<file path="src/rtl/jedro_1_lsu_pkg.sv">
// Shared definitions for the jedro_1 load-store unit: size encoding, FSM states
// and the alignment rule applied to every incoming request.
package jedro_1_defines;

  typedef enum logic [1:0] {
    LSU_BYTE = 2'b00,
    LSU_HALF = 2'b01,
    LSU_WORD = 2'b10
  } lsu_size_e;

  typedef enum logic [1:0] {
    IDLE = 2'b00,
    BUS  = 2'b01,
    RESP = 2'b10
  } lsu_state_t;

  // Size 2'b11 has no legal encoding, so it is reported as misaligned.
  function automatic logic lsu_misaligned(input logic [1:0] size, input logic [1:0] addr_lo);
    logic mis;
    case (size)
      LSU_BYTE: mis = 1'b0;
      LSU_HALF: mis = addr_lo[0];
      LSU_WORD: mis = |addr_lo;
      default:  mis = 1'b1;
    endcase
    return mis;
  endfunction

endpackage

</file>
<file path="src/rtl/jedro_1_lsu_align.sv">
// Combinational byte-lane steering for stores and lane extraction plus
// sign/zero extension for loads.
module jedro_1_lsu_align
  import jedro_1_defines::*;
(
  input  logic        store_i,
  input  logic [1:0]  size_i,
  input  logic        unsigned_i,
  input  logic [1:0]  addr_lo_i,
  input  logic [31:0] wdata_i,
  input  logic [31:0] rdata_i,
  output logic [3:0]  we_o,
  output logic [31:0] wdata_o,
  output logic [31:0] rdata_o
);

  logic [31:0] rdata_shifted;

  always_comb begin
    we_o    = 4'b0000;
    wdata_o = wdata_i;
    case (size_i)
      LSU_BYTE: begin
        we_o    = 4'b0001 << addr_lo_i;
        wdata_o = {4{wdata_i[7:0]}};
      end
      LSU_HALF: begin
        we_o    = addr_lo_i[1] ? 4'b1100 : 4'b0011;
        wdata_o = {2{wdata_i[15:0]}};
      end
      LSU_WORD: we_o = 4'b1111;
      default:  we_o = 4'b0000;
    endcase
    if (!store_i) begin
      we_o = 4'b0000;
    end
  end

  always_comb begin
    rdata_shifted = rdata_i >> {addr_lo_i, 3'b000};
    rdata_o       = rdata_shifted;
    case (size_i)
      LSU_BYTE: rdata_o = unsigned_i ? {24'b0, rdata_shifted[7:0]}
                                     : {{24{rdata_shifted[7]}}, rdata_shifted[7:0]};
      LSU_HALF: rdata_o = unsigned_i ? {16'b0, rdata_shifted[15:0]}
                                     : {{16{rdata_shifted[15]}}, rdata_shifted[15:0]};
      default:  rdata_o = rdata_shifted;
    endcase
  end

endmodule

</file>
<file path="src/rtl/jedro_1_lsu.sv">
// jedro_1 load-store unit: accepts one load/store, runs one stb/ack bus cycle
// with timeout, and returns registered write-back or exception strobes.
module jedro_1_lsu
  import jedro_1_defines::*;
#(
  parameter int DATA_WIDTH     = 32,
  parameter int ADDR_WIDTH     = 32,
  parameter int REG_ADDR_WIDTH = 5,
  parameter int TIMEOUT_CYCLES = 16
) (
  input  logic                      clk_i,
  input  logic                      rstn_i,
  input  logic                      ctrl_valid_i,
  output logic                      ctrl_ready_o,
  input  logic                      ctrl_we_i,
  input  logic [1:0]                ctrl_size_i,
  input  logic                      ctrl_unsigned_i,
  input  logic [REG_ADDR_WIDTH-1:0] ctrl_regdest_i,
  input  logic [ADDR_WIDTH-1:0]     addr_i,
  input  logic [DATA_WIDTH-1:0]     wdata_i,
  output logic                      rf_wb_o,
  output logic [REG_ADDR_WIDTH-1:0] rf_dest_o,
  output logic [DATA_WIDTH-1:0]     rf_data_o,
  output logic                      misaligned_o,
  output logic                      bus_err_o,
  output logic [ADDR_WIDTH-1:0]     exc_addr_o,
  output logic [3:0]                dram_we_o,
  output logic                      dram_stb_o,
  output logic [ADDR_WIDTH-1:0]     dram_addr_o,
  output logic [DATA_WIDTH-1:0]     dram_wdata_o,
  input  logic [DATA_WIDTH-1:0]     dram_rdata_i,
  input  logic                      dram_ack_i,
  input  logic                      dram_err_i
);

  localparam int CNT_W = $clog2(TIMEOUT_CYCLES);

  lsu_state_t                state_q, state_d;
  logic [CNT_W-1:0]          cnt_q, cnt_d;
  logic                      we_q, we_d;
  logic [1:0]                size_q, size_d;
  logic                      uns_q, uns_d;
  logic [REG_ADDR_WIDTH-1:0] regdest_q, regdest_d;
  logic [ADDR_WIDTH-1:0]     addr_q, addr_d;
  logic [DATA_WIDTH-1:0]     wdata_q, wdata_d;
  logic                      misal_q, misal_d;
  logic                      err_q, err_d;
  logic [DATA_WIDTH-1:0]     rf_data_q, rf_data_d;

  logic [3:0]            lane_we;
  logic [DATA_WIDTH-1:0] lane_wdata;
  logic [DATA_WIDTH-1:0] rdata_ext;

  jedro_1_lsu_align u_align (
    .store_i    (we_q),
    .size_i     (size_q),
    .unsigned_i (uns_q),
    .addr_lo_i  (addr_q[1:0]),
    .wdata_i    (wdata_q),
    .rdata_i    (dram_rdata_i),
    .we_o       (lane_we),
    .wdata_o    (lane_wdata),
    .rdata_o    (rdata_ext)
  );

  always_comb begin
    state_d   = state_q;
    cnt_d     = cnt_q;
    we_d      = we_q;
    size_d    = size_q;
    uns_d     = uns_q;
    regdest_d = regdest_q;
    addr_d    = addr_q;
    wdata_d   = wdata_q;
    misal_d   = misal_q;
    err_d     = err_q;
    rf_data_d = rf_data_q;
    case (state_q)
      IDLE: begin
        if (ctrl_valid_i) begin
          we_d      = ctrl_we_i;
          size_d    = ctrl_size_i;
          uns_d     = ctrl_unsigned_i;
          regdest_d = ctrl_regdest_i;
          addr_d    = addr_i;
          wdata_d   = wdata_i;
          misal_d   = lsu_misaligned(ctrl_size_i, addr_i[1:0]);
          err_d     = 1'b0;
          cnt_d     = '0;
          state_d   = misal_d ? RESP : BUS;
        end
      end
      BUS: begin
        // err has priority so a simultaneous ack never produces a write-back.
        if (dram_err_i) begin
          err_d   = 1'b1;
          state_d = RESP;
        end else if (dram_ack_i) begin
          if (!we_q) begin
            rf_data_d = rdata_ext;
          end
          state_d = RESP;
        end else if (cnt_q == CNT_W'(TIMEOUT_CYCLES - 1)) begin
          err_d   = 1'b1;
          state_d = RESP;
        end else begin
          cnt_d = cnt_q + 1'b1;
        end
      end
      RESP:    state_d = IDLE;
      default: state_d = IDLE;
    endcase
  end

  always_ff @(posedge clk_i or negedge rstn_i) begin
    if (!rstn_i) begin
      state_q   <= IDLE;
      cnt_q     <= '0;
      we_q      <= 1'b0;
      size_q    <= 2'b00;
      uns_q     <= 1'b0;
      regdest_q <= '0;
      addr_q    <= '0;
      wdata_q   <= '0;
      misal_q   <= 1'b0;
      err_q     <= 1'b0;
      rf_data_q <= '0;
    end else begin
      state_q   <= state_d;
      cnt_q     <= cnt_d;
      we_q      <= we_d;
      size_q    <= size_d;
      uns_q     <= uns_d;
      regdest_q <= regdest_d;
      addr_q    <= addr_d;
      wdata_q   <= wdata_d;
      misal_q   <= misal_d;
      err_q     <= err_d;
      rf_data_q <= rf_data_d;
    end
  end

  // Outputs decode only registered state, so reset drops them immediately.
  assign ctrl_ready_o = (state_q == IDLE);
  assign dram_stb_o   = (state_q == BUS);
  assign dram_we_o    = dram_stb_o ? lane_we : 4'b0000;
  assign dram_addr_o  = {addr_q[ADDR_WIDTH-1:2], 2'b00};
  assign dram_wdata_o = lane_wdata;
  assign rf_wb_o      = (state_q == RESP) && !we_q && !misal_q && !err_q;
  assign misaligned_o = (state_q == RESP) && misal_q;
  assign bus_err_o    = (state_q == RESP) && err_q;
  assign rf_dest_o    = regdest_q;
  assign rf_data_o    = rf_data_q;
  assign exc_addr_o   = addr_q;

endmodule
</file>
<file path="config.mk">
export PLATFORM = ihp-sg13g2
export DESIGN_NAME = jedro_1_lsu
export DESIGN_NICKNAME = d
export VERILOG_FILES = /design/src/rtl/jedro_1_lsu_pkg.sv /design/src/rtl/jedro_1_lsu_align.sv /design/src/rtl/jedro_1_lsu.sv
export SDC_FILE = /design/constraint.sdc
export NUM_CORES = 1
export LEC_CHECK = 0
export BUFFER_PORTS_ARGS = -buffer_cell sg13g2_buf_2
export CORE_UTILIZATION = 50
export CTS_CLUSTER_DIAMETER = 150
export CTS_CLUSTER_SIZE = 4
export DETAILED_ROUTE_END_ITERATION = 10
export GPL_TIMING_DRIVEN = 0
export PLACE_DENSITY_LB_ADDON = 0.05
export SKIP_LAST_GASP = 1
export SLEW_MARGIN = 15
export SYNTH_ARGS = -nofsm -noshare
export SYNTH_HDL_FRONTEND = slang
export SYNTH_SLANG_ARGS = --single-unit
</file>
<file path="constraint.sdc">
create_clock -name clk_i -period 1.1 [get_ports clk_i]
set_input_delay 0.11 -clock clk_i [delete_from_list [all_inputs] [get_ports clk_i]]
set_output_delay 0.11 -clock clk_i [all_outputs]
set_load 0.005 [all_outputs]
</file>
==> results of run 1 <==
final cells by class:
| type | instances | area share |
|---|---|---|
| buffer | 72 | 0.0610 |
| clock buffer | 49 | 0.0846 |
| multi-input combinational | 316 | 0.227 |
| sequential | 113 | 0.312 |
| inverter | 23 | 0.00776 |
| timing repair buffer | 434 | 0.302 |
| tie | 2 | 0.000817 |
| clock inverter | 15 | 0.00459 |
placed cells by master (no fill, tap or decap), types with 26 or more instances in the layout:
| cell | instances |
|---|---|
| buf_2 | 257 |
| dfrbpq_1 | 107 |
| mux2_1 | 106 |
| buf_1 | 100 |
| dlygate4sd3_1 | 82 |
| buf_8 | 65 |
| buf_16 | 42 |
| inv_1 | 37 |
| nand2_1 | 35 |
| o21ai_1 | 34 |
| a21oi_1 | 26 |
flip-flops by register name, summed over array words and instances, names as in the netlist, 2 cells and up:
name	flops
exc_addr_o	32
rf_data_o	32
wdata_q	32
rf_dest_o	5
cnt_q	4
size_q	2
state_q	2
worst paths after layout:
| check | from | end | slack, ns | depth (start not counted) |
|---|---|---|---|---|
| worst max-delay path | size_q[0]$_DFFE_PN0P_ | dram_wdata_o[11] | -0.20 | 6 |
| worst min-delay path | dram_rdata_i[18] | rf_data_o[10]$_DFFE_PN0P_ | 0.04 | 3 |
| worst max register to register | state_q[1]$_DFFE_PN0P_ | rf_data_o[30]$_DFFE_PN0P_ | -0.13 | 8 |
| worst min register to register | rf_data_o[10]$_DFFE_PN0P_ | rf_data_o[10]$_DFFE_PN0P_ | 0.28 | 2 |
| max in group asynchronous | rstn_i | exc_addr_o[4]$_DFFE_PN0P_ | 0.17 | 5 |
| min in group asynchronous | rstn_i | wdata_q[7]$_DFFE_PN0P_ | 0.14 | 2 |
kinds of logic (layout without fill, tap and decap cells):
group	after synthesis	count (layout)
flip-flops	113	113
AND/OR/NAND/NOR	108	108
multiplexers	107	107
buffers and inverters	101	593
AO/OA/AOI/OAI	100	100
other	1	2
XOR/XNOR	1	1
routing by layer:
metal	vias to the layer above	share of wire	wire length (um)	GRT usage
Metal5	-	0.000088	3	0
Metal4	2	0.053	1790	0.00600
Metal3	255	0.41	14000	0.194
Metal2	2914	0.53	18100	0.334
Metal1	2879	-	-	-
critical path, stage by stage, from the launching register on:
cell      delay [ns]
dfrbpq_2        0.20
buf_1           0.09
nor2_2          0.09
buf_8           0.11
buf_16          0.08
mux2_1          0.16
buf_2           0.09
cells in the mapped netlist, types with 3 or more instances:
cell type / instances
buf_2: 14
a21o_1: 3
a221oi_1: 8
buf_1: 51
nand2b_1: 14
nor2b_1: 12
and2_1: 11
o21ai_1: 34
nor2_1: 15
a21oi_1: 37
dfrbpq_1: 113
inv_1: 23
nor4_1: 4
nor3_1: 5
a22oi_1: 18
mux2_1: 106
buf_4: 12
nand2_1: 39
timing repair:
action,in CTS,in global routing
setup endpoints to repair,130,113
gates resized for setup,130,90
setup buffers,31,29
pin swaps,10,32
hold endpoints to repair,82,0
hold buffers,82,0
per-stage QoR:
| stage | TNS [ns] | setup WS (ns) |
|---|---|---|
| 3_5_place_dp | -27.70 | -0.430 |
| 3_3_place_gp | -68.97 | -0.643 |
| 6_report | -5.47 | -0.197 |
| 2_1_floorplan | 0 | 0.101 |
| 5_1_grt | -9.17 | -0.256 |
| 4_1_cts | -4.59 | -0.227 |
power groups by stage:
stage	Clock [mW]	Sequential, mW	Combinational [mW]
after CTS	6.10	7.80	5.36
after global routing	6.36	7.95	6.25
after global placement	0	7.76	3.91
after floorplan	0	7.66	2.07
final	6.13	7.85	5.90
after detailed placement	0	7.79	4.10
==> impl_metrics.env, run 1 <==
export IMPL_min_period_over_period=1.18
export IMPL_synth_comb_area_leader="multiplexers"
export IMPL_yosys_top_cells_area="dfrbpq_1 (54%), mux2_1 (19%), buf_1 (3.6%)"
export IMPL_place_area_um2=12800
export IMPL_routed_wl_mm=33.9
export IMPL_antenna_found_initial=0
export IMPL_die_w_um=178
export IMPL_grt_pass1_wl_mm=45.7
export IMPL_cts_sinks=113
export IMPL_yosys_area_share_simple=0.0888
export IMPL_max_freq_mhz=771
export IMPL_path_max_fanout=7
export IMPL_instances_no_fill=1024
export IMPL_synthesis_instances=531
export IMPL_internal_power_mw=15.2
export IMPL_synth_top_area_frac=0.541
export IMPL_pwr_share_comb=0.297
export IMPL_cts_root_buf="buf_8"
export IMPL_io_buffer_count=247
export IMPL_finalPower_mw=19.9
export IMPL_hold_slack_ns=0.0450
export IMPL_ant_nets=0
export IMPL_dp_hpwl_mm=21.5
export IMPL_n_fill_cell=521
export IMPL_diodes=0
export IMPL_synthMuxAreaShare=0.192
export IMPL_via_per_inst=5.91
export IMPL_vias=6050
export IMPL_required_ns=0.99
export IMPL_synthFlopType="dfrbpq_1"
export IMPL_cts_tree="built"
export IMPL_maxSlewViolCount=0
export IMPL_synth_compound_area_share=0.0970
export IMPL_design_area_um2=17800
export IMPL_synthToLayoutAreaGrowth_pct=73.5
export IMPL_die_area_um2=31700
export IMPL_maxCapViolCount=0
export IMPL_core_area_um2=19900
export IMPL_synth_top_area_cell="dfrbpq_1"
export IMPL_powerDensity_nw_per_um2=1120
export IMPL_placed_cells=828
export IMPL_drt_iter0_markers=480
export IMPL_leakagePower_nw=376
export IMPL_finClkSkew_ns=0.00638
export IMPL_fp_row_count=37
export IMPL_synthDistinctLibCells=28
export IMPL_htree_num_levels=5
export IMPL_clk_pin_slew_worst_paths_ns=0.03
export IMPL_crit_path_end_kind="output pin"
export IMPL_ff_latch_area_um2=5550
export IMPL_drive_gt1_frac=0.405
export IMPL_setup_viol=55
export IMPL_gr_total_overflow=0
export IMPL_netlist_area_um2=10200
export IMPL_seqPwrFrac=0.395
export IMPL_p_sw_mw=4.68
export IMPL_grt_total_usage=0.130
export IMPL_ys_seq_area_frac=0.541
export IMPL_gp_congestion=0.564
export IMPL_clkPwrFrac=0.308
export IMPL_fin_util=0.891
export IMPL_yosys_warnings=1
export IMPL_wl_per_cell_um=33.1
export IMPL_worst_slew_pin_slew_ns=0.271
export IMPL_drv_fanout=1
export IMPL_crit_arrival_ns=1.19
export IMPL_cts_buffers=49
export IMPL_fin_ws_ns=-0.197
export IMPL_drt_first_pass_iters=5
export IMPL_max_vdd_ir_drop_uv=16800
export IMPL_synth_xor_area_frac=0.00142
export IMPL_outcome="finished with violations"
export IMPL_start_util=0.514
export IMPL_violations="fanout limit, setup timing"
export IMPL_chipHeight_um=178
export IMPL_rsz0062_at_grt="true"
export IMPL_grt_max_degree=17
export IMPL_period_minus_slack_ns=1.30
export IMPL_nNetsFinal=1121
export IMPL_swShare=0.236
export IMPL_hp_class="in -> reg"
export IMPL_multiInputGateArea_um2=4030
export IMPL_ioPinCount=252
export IMPL_path_class="reg -> out"
export IMPL_max_slew_margin=0.892
export IMPL_tapCellCount=0
export IMPL_clk_insertion_delay_late_ns=0.36
export IMPL_grt_pass1_vias=5978
export IMPL_finalHoldViolations=0
export IMPL_drc=0
export IMPL_synth_seq_cells=113
export IMPL_avgSynthCellArea_um2=19.3
export IMPL_start_kind="register"
export IMPL_clockBufferDepth=3
No activity file was read; power rests on OpenSTA's default activity.
==> run 2, diff against run 1 <==
SLEW_MARGIN = 20   (was 15)
clock period = 1.3 ns   (was 1.1 ns; I/O delays follow)
==> run 2 against run 1 <==
Against the previous run: the run still ends with fanout limit, setup timing unresolved; clock-buffer cell count is the same; cell count fell by 3.5%; register-to-register slack improved by 0.16 ns; total power shrank 20%; first-iteration DRC count decreased by 29%; clock skew is 0.00072 ns higher; non-clock buffer count decreased by 36; critical path depth rose by 1; sequential cell count is the same; critical path type unchanged.
==> impl_metrics.env, run 2 (same netlist as run 1, synthesis figures left out) <==
export IMPL_min_period_over_period=1.03
export IMPL_nNetsFinal=1085
export IMPL_gp_congestion=0.564
export IMPL_n_fill_cell=684
export IMPL_antenna_found_initial=0
export IMPL_dp_hpwl_mm=21.5
export IMPL_path_max_fanout=6
export IMPL_die_area_um2=31700
export IMPL_finalPower_mw=15.8
export IMPL_start_kind="register"
export IMPL_vias=5586
export IMPL_place_ws_ns=-0.230
export IMPL_placed_cells=828
export IMPL_chipHeight_um=178
export IMPL_path_class="reg -> out"
export IMPL_fin_ws_ns=-0.0417
export IMPL_clk_insertion_delay_late_ns=0.36
export IMPL_setup_viol=1
export IMPL_cts_buffers=49
export IMPL_drive_gt1_frac=0.363
export IMPL_clk_pin_slew_worst_paths_ns=0.03
export IMPL_via_per_inst=5.65
export IMPL_gr_total_overflow=0
export IMPL_io_buffer_count=247
export IMPL_drv_fanout=1
export IMPL_period_minus_slack_ns=1.34
export IMPL_critical_path_top_delay_family="buffers and inverters"
export IMPL_cts_root_buf="buf_8"
export IMPL_core_area_um2=19900
export IMPL_fin_util=0.819
export IMPL_drc=0
export IMPL_final_cell_mix="buf_2 (266), dfrbpq_1 (107), mux2_1 (106), buf_1 (89), dlygate4sd3_1 (81)"
export IMPL_ioPinCount=252
export IMPL_cts_tree="built"
export IMPL_cp_cell_sequence="buf_8 -> buf_16 -> buf_16 -> buf_16 -> o21ai_1 -> nor2b_1 -> buf_2"
export IMPL_leakagePower_nw=415
export IMPL_maxSlewViolCount=0
export IMPL_critical_path_buf_inv_count=5
export IMPL_max_freq_mhz=745
export IMPL_worst_slew_pin_slew_ns=0.281
export IMPL_wl_per_cell_um=30.2
export IMPL_start_util=0.514
export IMPL_fp_row_count=37
export IMPL_cp_slowest_cell="dfrbpq_2"
export IMPL_cp_slowest_stage_delay_ns=0.21
export IMPL_routed_wl_mm=29.8
export IMPL_final_common_cell="buf_2"
export IMPL_clockBufferDepth=3
export IMPL_grt_pass1_vias=5784
export IMPL_crit_top_cell="buf_16"
export IMPL_drt_first_pass_iters=5
export IMPL_synthToLayoutAreaGrowth_pct=59.4
export IMPL_tapCellCount=0
export IMPL_htree_num_levels=5
export IMPL_maxCapViolCount=0
export IMPL_die_w_um=178
export IMPL_fin_tns_setup_ns=-0.0417
export IMPL_powerDensity_nw_per_um2=970
export IMPL_finClkSkew_ns=0.00710
export IMPL_drt_iter0_markers=340
export IMPL_rsz0062_at_grt="true"
export IMPL_crit_arrival_ns=1.21
export IMPL_ant_nets=0
export IMPL_grt_total_usage=0.123
export IMPL_grt_pass1_wl_mm=43.6
export IMPL_hp_class="in -> reg"
export IMPL_violations="fanout limit, setup timing"
export IMPL_max_vdd_ir_drop_uv=12300
export IMPL_grt_max_degree=17
export IMPL_crit_path_end_kind="output pin"
export IMPL_diodes=0
export IMPL_required_ns=1.17
export IMPL_outcome="finished with violations"
export IMPL_cts_sinks=113
export IMPL_finalHoldViolations=0
export IMPL_instances_no_fill=988
export IMPL_max_slew_margin=0.888
run 2: cell count changes in the layout (fill, tap and decap cells not counted), moves of 4 or more:
cell | before | now
buf_1 | 100 | 89
nand2_1 | 35 | 39
nor2b_2 | 6 | 0
buf_4 | 9 | 16
nand2_2 | 4 | 0
buf_2 | 257 | 266
nor2_2 | 9 | 2
buf_8 | 65 | 45
a21oi_1 | 26 | 37
nor2b_1 | 6 | 12
nor2_1 | 8 | 15
buf_16 | 42 | 22
a21oi_2 | 11 | 0
run 2: metrics by stage:
step	cell area [um^2]	hold slack [ns]
floorplan	10200	0.226
global placement	12500	0.275
detailed placement	12800	0.275
CTS	16100	0.00167
global route	16300	0.0232
finish	16300	0.0233
run 2: layout make-up:
| class | count | area [um^2] | area share |
|---|---|---|---|
| tie | 2 | 14.5 | 0.000889 |
| clock buffer | 49 | 1500 | 0.0921 |
| inverter | 23 | 131 | 0.00800 |
| timing repair buffer | 394 | 4340 | 0.266 |
| multi-input combinational | 316 | 3880 | 0.238 |
| sequential | 113 | 5550 | 0.340 |
| clock inverter | 15 | 81.6 | 0.00500 |
| buffer | 76 | 826 | 0.0506 |
run 2: worst register-to-register path, stage by stage (launching register included):
cell and delay (ns):
dfrbpq_2 0.19, nor2b_1 0.11, buf_4 0.11, buf_4 0.12, a22oi_1 0.08, a21o_1 0.14, buf_4 0.10, buf_4 0.08
buf_4 0.09, a22oi_1 0.09
run 2: where the power goes:
group | switching [mW] | total [mW] | internal, mW
clock | 1.47 | 5.15 | 3.67
sequential | 0.487 | 6.61 | 6.12
combinational | 1.66 | 4.09 | 2.43
total | 3.62 | 15.8 | 12.2
run 2: path summary, 6_finish.rpt:
| kind | startpoint | end | slack [ns] | depth (start not counted) |
|---|---|---|---|---|
| worst max-delay path | exc_addr_o[1]$_DFFE_PN0P_ | dram_we_o[1] | -0.04 | 7 |
| worst min-delay path | dram_rdata_i[27] | rf_data_o[27]$_DFFE_PN0P_ | 0.02 | 3 |
| worst max register to register | exc_addr_o[0]$_DFFE_PN0P_ | rf_data_o[22]$_DFFE_PN0P_ | 0.03 | 9 |
| worst min register to register | state_q[1]$_DFFE_PN0P_ | state_q[1]$_DFFE_PN0P_ | 0.27 | 1 |
| max in group asynchronous | rstn_i | exc_addr_o[4]$_DFFE_PN0P_ | 0.33 | 5 |
| min in group asynchronous | rstn_i | wdata_q[7]$_DFFE_PN0P_ | 0.15 | 2 |
run 2: timing repair:
action / in CTS / in global routing
endpoints found under the setup margin: 87 / 49
hold buffers: 81 / 0
gates resized for setup: 59 / 15
setup buffers: 4 / 13
pin swaps: 2 / 3
endpoints found under the hold margin: 81 / 0
run 2: layer usage:
layer	vias to the layer above	wire length, um	global-route usage
Metal3	173	12900	0.189
Metal1	2796	-	-
Metal5	-	0	0
Metal2	2617	15900	0.313
Metal4	0	1050	0.00271
==> run 3, diff against run 2 <==
CORE_UTILIZATION = 30   (was 50)
==> run 3 against run 2 <==
Against the previous run: the run ends with fanout limit unresolved; sequential share of layout area is 0.58 points lower; setup slack gained 0.062 ns; via count down 2.6%; utilization shrank 32 points; critical path type unchanged; largest cell class unchanged.
==> impl_metrics.env, run 3 (same netlist as run 1, synthesis figures left out) <==
export IMPL_fin_tns_setup_ns=0
export IMPL_ioPinCount=252
export IMPL_gp_congestion=0.550
export IMPL_finalPower_mw=16.0
export IMPL_path_max_fanout=8
export IMPL_maxSlewViolCount=0
export IMPL_clockBufferDepth=3
export IMPL_cts_buffers=49
export IMPL_fp_row_count=48
export IMPL_powerDensity_nw_per_um2=965
export IMPL_fin_util=0.497
export IMPL_outcome="finished with violations"
export IMPL_rsz0062_at_grt="true"
export IMPL_drc=0
export IMPL_violations="fanout limit"
export IMPL_grt_max_degree=17
export IMPL_path_class="reg -> out"
export IMPL_dp_hpwl_mm=24.3
export IMPL_leakagePower_nw=1200
export IMPL_die_area_um2=48300
export IMPL_final_common_cell="buf_2"
export IMPL_cts_sinks=113
export IMPL_grt_pass1_wl_mm=46.0
export IMPL_htree_num_levels=5
export IMPL_synthToLayoutAreaGrowth_pct=62.2
export IMPL_min_delay_start="dram_rdata_i[26]"
export IMPL_die_w_um=220
export IMPL_drv_fanout=1
export IMPL_gr_total_overflow=0
export IMPL_cts_tree="built"
export IMPL_max_vdd_ir_drop_uv=13200
export IMPL_max_slew_margin=0.902
export IMPL_antenna_found_initial=0
export IMPL_maxCapViolCount=0
export IMPL_drt_first_pass_iters=4
export IMPL_start_util=0.306
export IMPL_setup_viol=0
export IMPL_r2r_start="exc_addr_o[1]$_DFFE_PN0P_"
export IMPL_crit_arrival_ns=1.15
export IMPL_placed_cells=829
export IMPL_wl_per_cell_um=31.4
export IMPL_chipHeight_um=220
export IMPL_start_kind="register"
export IMPL_grt_pass1_vias=6015
export IMPL_period_minus_slack_ns=1.28
export IMPL_core_area_um2=33400
export IMPL_min_period_over_period=0.984
export IMPL_final_cell_mix="buf_2 (264), dfrbpq_1 (107), mux2_1 (106), buf_1 (105), dlygate4sd3_1 (80)"
export IMPL_required_ns=1.17
export IMPL_nNetsFinal=1099
export IMPL_clk_pin_slew_worst_paths_ns=0.02
export IMPL_finClkSkew_ns=0.00477
export IMPL_crit_path_end_kind="output pin"
export IMPL_instances_no_fill=1002
export IMPL_via_per_inst=5.43
export IMPL_worst_slew_pin_slew_ns=0.245
export IMPL_drive_gt1_frac=0.366
export IMPL_startpoint="size_q[0]$_DFFE_PN0P_"
export IMPL_routed_wl_mm=31.5
export IMPL_tapCellCount=0
export IMPL_max_freq_mhz=781
export IMPL_diodes=0
export IMPL_cts_root_buf="buf_8"
export IMPL_clk_insertion_delay_late_ns=0.36
export IMPL_hp_class="in -> reg"
export IMPL_ant_nets=0
export IMPL_finalHoldViolations=0
export IMPL_grt_total_usage=0.0859
export IMPL_drt_iter0_markers=220
export IMPL_io_buffer_count=247
export IMPL_vias=5441
run 3: cell types whose count changed in the layout (fill, tap and decap cells not counted), sizes merged:
cell,delta
buf,+15
dlygate4sd3,-1
run 3: worst max-delay path, cell delays in order, from the launching register on:
cell	delay, ns
dfrbpq_2	0.22
buf_8	0.10
buf_16	0.07
buf_1	0.06
nor2b_1	0.05
a21oi_1	0.04
o21ai_1	0.12
buf_2	0.11
run 3: area by class of cell:
class | count | area [um^2]
Sequential cell | 113 | 5550
Inverter | 23 | 131
Tie cell | 2 | 14.5
Timing Repair Buffer | 410 | 4540
Multi-Input combinational cell | 316 | 3920
Clock inverter | 15 | 81.6
Fill cell | 1944 | 16800
Buffer | 74 | 867
Clock buffer | 49 | 1500
run 3: power by group:
part | switching [mW] | internal, mW | total [mW]
clock network | 1.45 | 3.67 | 5.12
logic | 1.72 | 2.60 | 4.32
registers | 0.466 | 6.12 | 6.59
run 3: metal layers:
layer | vias up | global-route usage | routed length [um]
Metal1 | 2827 | - | -
Metal2 | 2530 | 0.207 | 16400
Metal5 | - | 0 | 0
Metal4 | 0 | 0.00255 | 860
Metal3 | 84 | 0.141 | 14200
run 3: timing repair:
item | in CTS | in global routing
setup endpoints to repair | 81 | 82
gates resized for setup | 75 | 24
endpoints found under the hold margin | 80 | 0
pin swaps | 7 | 8
cloned | 0 | 0
hold buffers | 80 | 0
setup buffers | 23 | 12
run 3: final timing paths:
check,to,slack (ns),cells after the start
max in group asynchronous,wdata_q[7]$_DFFE_PN0P_,0.54,4
hold / removal,rf_data_o[26]$_DFFE_PN0P_,0.02,3
setup reg to reg,rf_data_o[26]$_DFFE_PN0P_,0.06,10
hold reg to reg,rf_data_o[13]$_DFFE_PN0P_,0.28,2
setup / recovery,dram_wdata_o[26],0.02,7
min in group asynchronous,wdata_q[24]$_DFFE_PN0P_,0.17,2
run 3: through the flow:
stage | hold WS, ns | setup WS (ns) | instance area (um^2)
finish | 0.0239 | 0.0202 | 16600
global route | 0.0267 | -0.0506 | 16600
CTS | 0.00864 | -0.0129 | 16400
detailed placement | 0.282 | -0.179 | 12900
global placement | 0.280 | -0.568 | 12500
floorplan | 0.226 | 0.301 | 10200
